**src/rtl/branch_result_queue.sv**
```systemverilog
// ---------------------------------------------------------------------------
// branch_result_queue
//
// Per-branch result buffer between one execution branch (MAC, ALU, LUT, ...)
// and the in-order commit stage. Completed results are tagged with a block
// index, destination register, commit ID and commit flag. They are held in a
// small circular buffer. The oldest entry is presented to the commit stage
// until that stage consumes it. This lets a branch run ahead of the commit
// pointer by up to `depth` results.
//
// Ports:
//   clk, reset         clock; synchronous active-high reset (overrides all)
//   flush              synchronous queue clear (program restart)
//   push_valid/ready   branch-side handshake; ready depends on count only
//   push_block/result/dest/commit_id/commit_flag   fields of the new entry
//   out_valid          head entry present (count != 0)
//   out_ready          commit stage consumed the head (one pulse per entry)
//   out_block/result/dest/commit_id/commit_flag    fields of the head entry
//   count              current occupancy, 0..depth
//   protocol_err       sticky: pop while empty or push while full
// ---------------------------------------------------------------------------
module branch_result_queue #(
    parameter int data_width = 16,
    parameter int n_blocks   = 256,
    parameter int depth      = 4
) (
    input  logic                          clk,
    input  logic                          reset,
    input  logic                          flush,
    input  logic                          push_valid,
    output logic                          push_ready,
    input  logic [$clog2(n_blocks)-1:0]   push_block,
    input  logic [2*data_width-1:0]       push_result,
    input  logic [3:0]                    push_dest,
    input  logic [8:0]                    push_commit_id,
    input  logic                          push_commit_flag,
    output logic                          out_valid,
    input  logic                          out_ready,
    output logic [$clog2(n_blocks)-1:0]   out_block,
    output logic [2*data_width-1:0]       out_result,
    output logic [3:0]                    out_dest,
    output logic [8:0]                    out_commit_id,
    output logic                          out_commit_flag,
    output logic [$clog2(depth+1)-1:0]    count,
    output logic                          protocol_err
);

    localparam int block_w = $clog2(n_blocks);
    localparam int ptr_w   = $clog2(depth);
    localparam int count_w = $clog2(depth + 1);

    localparam logic [count_w-1:0] full_count = count_w'(depth);
    localparam logic [count_w-1:0] count_one  = count_w'(1);
    localparam logic [ptr_w-1:0]   ptr_one    = ptr_w'(1);

    logic [block_w-1:0]      mem_block  [depth];
    logic [2*data_width-1:0] mem_result [depth];
    logic [3:0]              mem_dest   [depth];
    logic [8:0]              mem_id     [depth];
    logic                    mem_flag   [depth];

    logic [ptr_w-1:0]   wr_ptr;
    logic [ptr_w-1:0]   rd_ptr;
    logic [count_w-1:0] count_q;

    logic is_full;
    logic is_empty;
    logic do_push;
    logic do_pop;
    logic err_event;

    // Status decodes come from the count register only. A pop does not
    // free a slot for a push in the same cycle, so there is no
    // combinational path from out_ready to push_ready.
    assign is_full    = (count_q == full_count);
    assign is_empty   = (count_q == '0);
    assign push_ready = !is_full;
    assign out_valid  = !is_empty;
    assign count      = count_q;

    // Illegal requests are flagged and otherwise ignored. They cannot
    // move the pointers or overwrite a resident entry.
    assign do_push   = push_valid && !is_full;
    assign do_pop    = out_ready && !is_empty;
    assign err_event = (out_ready && is_empty) || (push_valid && is_full);

    // The head is read straight from storage. A push therefore becomes
    // visible on out_* only after the edge that writes it.
    assign out_block       = mem_block[rd_ptr];
    assign out_result      = mem_result[rd_ptr];
    assign out_dest        = mem_dest[rd_ptr];
    assign out_commit_id   = mem_id[rd_ptr];
    assign out_commit_flag = mem_flag[rd_ptr];

    // Storage has no reset; its contents only matter once count covers them.
    always_ff @(posedge clk) begin
        if (!reset && !flush && do_push) begin
            mem_block[wr_ptr]  <= push_block;
            mem_result[wr_ptr] <= push_result;
            mem_dest[wr_ptr]   <= push_dest;
            mem_id[wr_ptr]     <= push_commit_id;
            mem_flag[wr_ptr]   <= push_commit_flag;
        end
    end

    // Pointer and occupancy control. Flush discards any push or pop in
    // its cycle but leaves the sticky error flag alone. Only reset clears
    // that flag. Pointers wrap naturally because depth is a power of two.
    always_ff @(posedge clk) begin
        if (reset) begin
            wr_ptr       <= '0;
            rd_ptr       <= '0;
            count_q      <= '0;
            protocol_err <= 1'b0;
        end else begin
            if (err_event) begin
                protocol_err <= 1'b1;
            end
            if (flush) begin
                wr_ptr  <= '0;
                rd_ptr  <= '0;
                count_q <= '0;
            end else begin
                if (do_push) begin
                    wr_ptr <= wr_ptr + ptr_one;
                end
                if (do_pop) begin
                    rd_ptr <= rd_ptr + ptr_one;
                end
                case ({do_push, do_pop})
                    2'b10:   count_q <= count_q + count_one;
                    2'b01:   count_q <= count_q - count_one;
                    default: count_q <= count_q;
                endcase
            end
        end
    end

endmodule

```
**config.mk**
```make
export PLATFORM = ihp-sg13g2
export DESIGN_NAME = branch_result_queue
export DESIGN_NICKNAME = d
export VERILOG_FILES = /design/src/rtl/branch_result_queue.sv
export SDC_FILE = /design/constraint.sdc
export NUM_CORES = 1
export LEC_CHECK = 0
export ABC_CLOCK_PERIOD_IN_PS = 1500
export BUFFER_PORTS_ARGS = -buffer_cell sg13g2_buf_2
export CAP_MARGIN = 0
export CORE_ASPECT_RATIO = 1.2
export CORE_MARGIN = 22
export CORE_UTILIZATION = 40
export CTS_BUF_LIST = sg13g2_buf_16
export CTS_CLUSTER_DIAMETER = 120
export CTS_CLUSTER_SIZE = 4
export DETAILED_ROUTE_END_ITERATION = 10
export RECOVER_POWER = 25
export SYNTH_ARGS = -nofsm -noshare
export SYNTH_HDL_FRONTEND = slang
export SYNTH_SLANG_ARGS = --single-unit
```
**constraint.sdc**
```tcl
create_clock -name clk -period 1.5 [get_ports clk]
set_input_delay 0.225 -clock clk [delete_from_list [all_inputs] [get_ports clk]]
set_output_delay 0.225 -clock clk [all_outputs]
set_load 0.03 [all_outputs]
```
==> flow_summary.json, run 1 <==
{
  "drv_fanout": 1,
  "rows": 62,
  "drv_cap": 0,
  "critPathMostFrequentCell": "buf_8",
  "cts_num_sinks": 226,
  "syn_to_final_growth_pct": 31.8,
  "drt_iter0_drc": 164,
  "cpPeakStageDelay_ns": 0.26,
  "critPathSlowestCell": "dfrbpq_2",
  "worstSetupStartpointType": "register",
  "fin_worst_skew_ns": 0.00611,
  "clkTransAtPathRegs_ns": 0.02,
  "insertion_delay_ns": 0.30,
  "totalWireLength_mm": 31.6,
  "drive_gt1_share_pct": 23.0,
  "p_leak_nw": 1560,
  "grt_antenna_before_repair": 0,
  "rrSetupSlack_ns": 0.12,
  "period_needed_ns": 1.44,
  "crit_type": "register to output port",
  "finalSetupViolations": 0,
  "synth_xor_area_share_pct": 0.309,
  "worstPathRequired_ns": 1.27,
  "finalHoldViolations": 0,
  "layout.nets": 1097,
  "violations": "fanout limit",
  "synth_ff_type": "dfrbpq_1",
  "drc": 0,
  "num_vias": 5623,
  "cp_max_fo": 8,
  "start_util_pct": 40.6,
  "final_common_cell": "tiehi",
  "arrival_ns": 1.21,
  "layout_common_cells": "tiehi, dfrbpq_1, mux2_1, buf_2, buf_16",
  "crit_chain": "buf_8 > buf_8 > mux4_1 > buf_2",
  "drv_slew": 0,
  "tap_cells": 0,
  "cts_tree": "done",
  "die_y_um": 281,
  "antennaDiodeCount": 0,
  "ys_warn_count": 1,
  "ant_nets": 0,
  "clockBufferDepth": 3,
  "grt_usage_pct": 6.25,
  "routedWlPerCell_um": 30.3,
  "ys_types": 29,
  "synth_area_um2": 18800,
  "hold_ws_ns": 0.0623,
  "firstDrtPassIters": 4,
  "cts_buffers": 74,
  "grt_first_pass_wirelength_mm": 48.4,
  "boundaryPins": 119,
  "fp.coreArea_um2": 46200,
  "viasPerCell": 5.39,
  "synth_compound_area_share_pct": 0.522,
  "htreeDepth": 4,
  "syn_area_per_cell_um2": 31.9,
  "synthMuxAreaShare_pct": 32.2,
  "die_width_um": 242,
  "ys_seq_area_share_pct": 59.0,
  "nFillCells": 2357,
  "rsz0062_at_grt": "true",
  "yosys.area_share.simple_pct": 1.51,
  "final_core_util_pct": 53.5,
  "setup.worst_path.end_class": "output port",
  "place_congestion": 0.500,
  "fmax_ghz": 0.695,
  "cts-root-buf": "buf_16",
  "grt_max_degree": 17,
  "syn_inst": 588,
  "slew_headroom_pct": 89.2,
  "synth_seq_cells": 226,
  "grt_pass1_vias": 6541,
  "gr-total-overflow": 0,
  "tightest_slew_ns": 0.270,
  "multi_input_comb_area_um2": 6460,
  "dp_hpwl_mm": 22.8,
  "synth_comb_area_leader": "multiplexers",
  "seq_area_um2": 11100,
  "io_buffers": 118,
  "finalCritPeriodShare_pct": 95.9,
  "status": "finished, violations left",
  "irDropWorstVdd_mv": 13.2,
  "hp-class": "input pin to register",
  "p_per_area_nw_per_um2": 862,
  "die_area_um2": 68000
}
[metrics by stage]
stage                     setup TNS, ns  std cells  setup WS, ns  instance area [µm²]  total power, mW
after floorplan                       0        813         0.292                20400             10.5
after global placement                0        958         0.187                21100             11.0
after detailed placement              0        958         0.183                21100             11.0
after CTS                       -0.0892       1040       -0.0231                24800             21.5
after global routing             -0.730       1044       -0.0567                24800             21.9
final                                 0       1044        0.0610                24800             21.3
[layout make-up]
type / count / share of cell area (%)
flip-flops and latches: 226 / 44.7
inverters: 3 / 0.0660
clock inverters: 1 / 0.0293
multi-input cells: 316 / 26.1
clock buffers: 81 / 14.8
tie cells: 226 / 6.63
repair buffers: 191 / 7.58
[routing by layer]
metal | part of all wire (%) | vias to the layer above | global-route usage, % | wire length (µm)
Metal3 | 44 | 15 | 9.96 | 13800
Metal1 | - | 3127 | - | -
Metal4 | 0.15 | 2 | 0 | 48
Metal5 | 0.019 | - | 0 | 6
Metal2 | 56 | 2479 | 15.6 | 17700
[flip-flops by register name, summed over array words and instances, names as in the netlist, named ones only]
signal	cells
mem_flag	4
protocol_err	1
wr_ptr	2
mem_dest	16
mem_block	32
count	3
mem_id	36
mem_result	128
rd_ptr	2
[cells in the mapped netlist (3+ instances only)]
cell type / n / area, µm²
a21oi_1: 5 / 45.4
buf_1: 6 / 43.5
buf_16: 19 / 862
buf_2: 7 / 63.5
buf_8: 10 / 236
dfrbpq_1: 226 / 11100
inv_1: 3 / 16.3
mux2_1: 215 / 3900
mux2_2: 4 / 79.8
mux4_1: 54 / 2060
nand2_1: 4 / 29.0
nand3_1: 3 / 27.2
nor2_1: 8 / 58.1
nor2b_1: 3 / 27.2
or3_1: 3 / 38.1
[critical path: cells and delay by family (launching register included)]
kind | cells | cell delay [ns]
DFF | 1 | 0.26
muxes | 1 | 0.26
buffers and inverters | 3 | 0.40
[what timing repair did]
item	CTS	global route
endpoints found under the setup margin	48	31
gates resized for setup	2	3
setup buffers	0	4
hold buffers	0	0
[path summary, 6_finish.rpt]
kind	start	endpoint	cells past startpoint
worst max-delay path	register	out_result[31]	4
worst max register to register	count[1]$_SDFFE_PP0P_	mem_result[0][10]$_DFFE_PP_	6
worst min-delay path	reset	protocol_err$_SDFFE_PP0P_	2
worst min register to register	mem_block[3][1]$_DFFE_PP_	mem_block[3][1]$_DFFE_PP_	1
[cells by family (layout without fill, tap and decap cells)]
group                  count (synthesis)  in the layout
XOR/XNOR                               4              4
flip-flops                           226            226
multiplexers                         273            273
AND/OR/NAND/NOR                       30             30
other                                  1            226
AO/OA/AOI/OAI                          9              9
buffers and inverters                 45            276
[power breakdown]
part | switching, mW | total (mW) | internal (mW)
logic | 0.714 | 1.54 | 0.824
registers | 0.241 | 9.37 | 9.12
clock network | 2.62 | 10.4 | 7.81
(Power assumes the default switching activity.)
==> run 2: changes to the inputs <==
Settings changed: CORE_UTILIZATION 40 to 35, REMOVE_ABC_BUFFERS set to 1.
==> run 2 against run 1 <==
Compared with the run above:
- the flow still finishes with violations (fanout limit)
- register-to-register slack improved by 0.02 ns
- combinational power is essentially flat
- flip-flop and latch count stayed put
- die area grew 12%
- clock skew about the same
- routed wire length grew 2.1%
- non-clock buffer count shrank 13
- utilization fell by 6.8 points
- total power hardly changed
- global-route usage is 0.56 points lower
- largest cell class unchanged
==> flow_summary.json, run 2 (synthesis gave the netlist of run 1 again) <==
{
  "drv_cap": 0,
  "die_y_um": 298,
  "io_buffers": 118,
  "boundaryPins": 119,
  "gr-total-overflow": 0,
  "dp_hpwl_mm": 23.3,
  "syn_to_final_growth_pct": 31.2,
  "insertion_delay_ns": 0.30,
  "clkTransAtPathRegs_ns": 0.02,
  "ant_nets": 0,
  "drive_gt1_share_pct": 23.8,
  "tns_ns": 0,
  "layout_common_cells": "tiehi, dfrbpq_1, mux2_1, buf_2, buf_16",
  "die_area_um2": 76100,
  "status": "finished, violations left",
  "slew_headroom_pct": 88.4,
  "finalSetupViolations": 0,
  "cts_tree": "done",
  "seq_area_um2": 11100,
  "finalCritPeriodShare_pct": 93.2,
  "largest_reg_flops": 128,
  "routedWlPerCell_um": 31.3,
  "firstDrtPassIters": 4,
  "place_congestion": 0.509,
  "largest-register": "mem_result",
  "metal4_length_um": 44,
  "tightest_slew_ns": 0.290,
  "final_common_cell": "tiehi",
  "grt_usage_pct": 5.68,
  "arrival_ns": 1.17,
  "drc": 0,
  "rsz0062_at_grt": "false",
  "totalWireLength_mm": 32.2,
  "multi_input_comb_area_um2": 6470,
  "p_leak_nw": 1970,
  "die_width_um": 255,
  "drv_slew": 0,
  "start_util_pct": 35.6,
  "tap_cells": 0,
  "cts-root-buf": "buf_16",
  "p_per_area_nw_per_um2": 866,
  "grt_pass1_vias": 6499,
  "hold_ws_ns": 0.0632,
  "drt_iter0_drc": 160,
  "cp_max_fo": 6,
  "cts_buffers": 74,
  "hp-class": "input pin to register",
  "fmax_ghz": 0.716,
  "worstPathRequired_ns": 1.27,
  "num_vias": 5619,
  "fp.coreArea_um2": 52700,
  "grt_first_pass_wirelength_mm": 48.7,
  "top_regs": "mem_result: 128 flops, mem_id: 36 flops, mem_block: 32 flops",
  "cts_hold_buf": 0,
  "grt_max_degree": 17,
  "clockBufferDepth": 3,
  "dr_wl_metal3_mm": 14.9,
  "fin_worst_skew_ns": 0.00652,
  "grt_antenna_before_repair": 0,
  "finalHoldViolations": 0,
  "violations": "fanout limit",
  "viasPerCell": 5.45,
  "worstSetupStartpointType": "register",
  "nFillCells": 2848,
  "layout.nets": 1084,
  "rows": 66,
  "period_needed_ns": 1.40,
  "final_core_util_pct": 46.7,
  "finalPower_mw": 21.3,
  "drv_fanout": 1,
  "irDropWorstVdd_mv": 12.5,
  "setup_ws_ns": 0.103,
  "setup.worst_path.end_class": "output port",
  "preCtsSetupSlack_ns": 0.195,
  "crit_type": "register to output port",
  "metal2Wirelength_mm": 17.3,
  "antennaDiodeCount": 0,
  "cts_num_sinks": 226,
  "htreeDepth": 4
}
==> run 2: path summary, 6_finish.rpt <==
path | start | endpoint | slack, ns | cells after the start
worst max register to register | count[1]$_SDFFE_PP0P_ | mem_result[3][4]$_DFFE_PP_ | 0.14 | 6
worst max-delay path | register | out_result[5] | 0.10 | 4
worst min-delay path | reset | protocol_err$_SDFFE_PP0P_ | 0.06 | 2
worst min register to register | protocol_err$_SDFFE_PP0P_ | protocol_err$_SDFFE_PP0P_ | 0.28 | 2
==> run 2: per-stage QoR <==
stage	std cells	instance area, µm²
after detailed placement	949	20900
after global routing	1031	24600
final	1031	24600
after floorplan	771	19200
after CTS	1031	24700
after global placement	949	20900
==> run 2: final cells by class <==
type	instances	share of cell area, %
sequential	226	45.0
multi-input combinational	316	26.3
clock buffer	81	14.9
timing repair buffer	178	7.12
tie	226	6.66
inverter	3	0.0663
clock inverter	1	0.0295
==> run 2: routing by layer <==
metal,track usage (%),share of wire (%)
Metal2,13.5,54
Metal3,9.63,46
Metal4,0,0.14
Metal5,0,0
==> run 2: power by group <==
part / internal [mW] / switching (mW)
combinational: 0.825 / 0.729
sequential: 9.12 / 0.238
clock: 7.81 / 2.61
==> run 2: critical path, stage by stage, from the launching register on <==
cell      delay (ns)
dfrbpq_2        0.22
buf_8           0.11
buf_1           0.13
mux4_1          0.28
buf_2           0.13
==> run 2: repair_timing <==
action,4_1_cts,5_1_grt
setup endpoints to repair,39,8
setup buffers,0,0
resized for setup,8,2
==> run 3: changes to the inputs <==
Settings changed: ABC_CLOCK_PERIOD_IN_PS 1500 to 1750, CAP_MARGIN 0 to 25, CTS_BUF_LIST sg13g2_buf_16 to sg13g2_buf_4.
Clock period 1.5 ns to 1.75 ns, I/O delays scaled along.
==> run 3 against run 2 <==
Compared with the run above:
- largest power group is now sequential cells
- sequential power fell by 15%
- global-route usage did not move
- critical path depth did not move
- count of clock-buffer cells in the layout did not move
- final cell count rose by 3.0%
- the flow still finishes with violations (fanout limit)
- cell area fell by 9.0%
- largest cell class unchanged
==> flow_summary.json, run 3 (synthesis gave the netlist of run 1 again) <==
{
  "r2r_cells": 6,
  "drv_fanout": 1,
  "firstDrtPassIters": 4,
  "critical_path_buf_inv_count": 3,
  "drv_cap": 0,
  "worstPathRequired_ns": 1.49,
  "grt_antenna_before_repair": 0,
  "io_buffers": 118,
  "die_y_um": 298,
  "setup.worst_path.end_class": "output port",
  "critPathSlowestCell": "mux4_1",
  "fp.coreArea_um2": 52700,
  "final_area_um2": 22400,
  "worstSetupStartpointType": "register",
  "drc": 0,
  "largest_reg_flops": 128,
  "period_needed_ns": 1.61,
  "start_util_pct": 35.6,
  "routedWlPerCell_um": 30.4,
  "die_area_um2": 76100,
  "tap_cells": 0,
  "layout.nets": 1115,
  "cp_max_fo": 8,
  "gr-total-overflow": 0,
  "cts_buffers": 74,
  "post-place-cells": 956,
  "slew_headroom_pct": 88.7,
  "grt_usage_pct": 5.68,
  "finalCritPeriodShare_pct": 91.9,
  "placed_cell_area_um2": 20900,
  "fmax_ghz": 0.622,
  "tightest_slew_ns": 0.283,
  "rrSetupSlack_ns": 0.18,
  "violations": "fanout limit",
  "irDropWorstVdd_mv": 5.15,
  "whs_endpoint": "count[1]$_SDFFE_PP0P_",
  "insertion_delay_ns": 0.43,
  "grt_first_pass_wirelength_mm": 48.6,
  "boundaryPins": 119,
  "htreeDepth": 4,
  "syn_to_final_growth_pct": 19.4,
  "dp_hpwl_mm": 23.7,
  "cts-root-buf": "buf_4",
  "totalWireLength_mm": 32.3,
  "num_vias": 5711,
  "antennaDiodeCount": 0,
  "grt_pass1_vias": 6562,
  "final_common_cell": "tiehi",
  "worstHoldStart": "flush",
  "critPathMostFrequentCell": "buf_4",
  "ant_nets": 0,
  "status": "finished, violations left",
  "drt_iter0_drc": 175,
  "clkTransAtPathRegs_ns": 0.04,
  "crit_type": "register to output port",
  "min_path_cells": 3,
  "largest-register": "mem_result",
  "seq_area_um2": 11100,
  "top_regs": "mem_result: 128 flops, mem_id: 36 flops, mem_block: 32 flops",
  "layout_common_cells": "tiehi, dfrbpq_1, mux2_1, buf_2, buf_4",
  "postCtsSetupRepairBufs": 0,
  "drive_gt1_share_pct": 21.3,
  "place_congestion": 0.514,
  "nFillCells": 3052,
  "cts_tree": "done",
  "cts_num_sinks": 226,
  "rows": 66,
  "setup_ws_ns": 0.143,
  "multi_input_comb_area_um2": 6460,
  "crit_chain": "buf_4 > buf_4 > mux4_1 > buf_2",
  "die_width_um": 255,
  "arrival_ns": 1.34,
  "p_per_area_nw_per_um2": 554,
  "drv_slew": 0,
  "p_leak_nw": 2020,
  "fin_worst_skew_ns": 0.0178,
  "finalPower_mw": 12.4,
  "preCtsSetupSlack_ns": 0.247,
  "clockBufferDepth": 3,
  "finalSetupViolations": 0,
  "hp-class": "input pin to register",
  "grt_max_degree": 17,
  "critical-path-top-delay-family": "buffers and inverters",
  "final_core_util_pct": 42.5,
  "viasPerCell": 5.38,
  "r2r-end": "mem_result[3][29]$_DFFE_PP_",
  "cpPeakStageDelay_ns": 0.27,
  "finalHoldViolations": 0,
  "fin_cells": 1062,
  "reg2reg_from": "count[1]$_SDFFE_PP0P_"
}
run 3: changes by cell type in the layout (fill, tap and decap cells not counted):
cell and change:
buf_16 -81, dlygate4sd3_1 +24, buf_2 -11, buf_4 +83
a21oi_1 +1, buf_1 +25, buf_8 -9, a21oi_2 -1
run 3: area by class of cell:
cell class                      count  share of cell area [%]
Sequential cell                   226                    49.4
Timing Repair Buffer              209                    9.11
Inverter                            3                  0.0728
Multi-Input combinational cell    316                    28.8
Tie cell                          226                    7.32
Clock buffer                       81                    5.24
Clock inverter                      1                  0.0324
run 3: worst register-to-register path: cells and delay by family, from the launching register on:
kind            cells  stage delay (ns)
buf+inv             2             0.49
simple gates        2             0.38
flops               1             0.22
mux                 1             0.20
compound gates      1             0.15
run 3: what timing repair did:
action                                  4_1_cts  5_1_grt
resized for setup                             3        8
pin swaps                                     0        0
hold endpoints to repair                      1       36
hold buffers                                  1       23
endpoints found under the setup margin       41       39
run 3: metrics by stage:
stage                 TNS (ns)  hold slack [ns]
floorplan              -113.38            0.299
global route        -0.0000567         0.000518
detailed placement           0            0.293
global placement             0            0.275
finish                       0           0.0541
CTS                          0          0.00730
run 3: worst max path at each step:
| stage | startpoint | end | slack, ns | depth (start not counted) |
|---|---|---|---|---|
| final | register | out_result[17] | 0.14 | 4 |
| after global routing | register | out_result[17] | -0.00006 | 4 |
| after CTS | register | out_result[30] | 0.003 | 4 |
| after detailed placement | reset | mem_result[0][16]$_DFFE_PP_ | 0.25 | 7 |
| after global placement | reset | mem_result[0][16]$_DFFE_PP_ | 0.26 | 7 |
| after floorplan | count[0]$_SDFFE_PP0P_ | mem_dest[0][0]$_DFFE_PP_ | -1.04 | 4 |
run 3: report_power, final:
part | total (mW) | internal (mW) | switching (mW)
Clock | 3.06 | 1.69 | 1.37
Combinational | 1.35 | 0.732 | 0.620
Sequential | 8.00 | 7.79 | 0.206
run 3: metal layers:
metal	wire [µm]	track usage (%)	vias to the layer above
Metal2	17100	13.3	2546
Metal1	-	-	3151
Metal5	0	0	-
Metal3	15200	9.76	14
Metal4	37	0	0
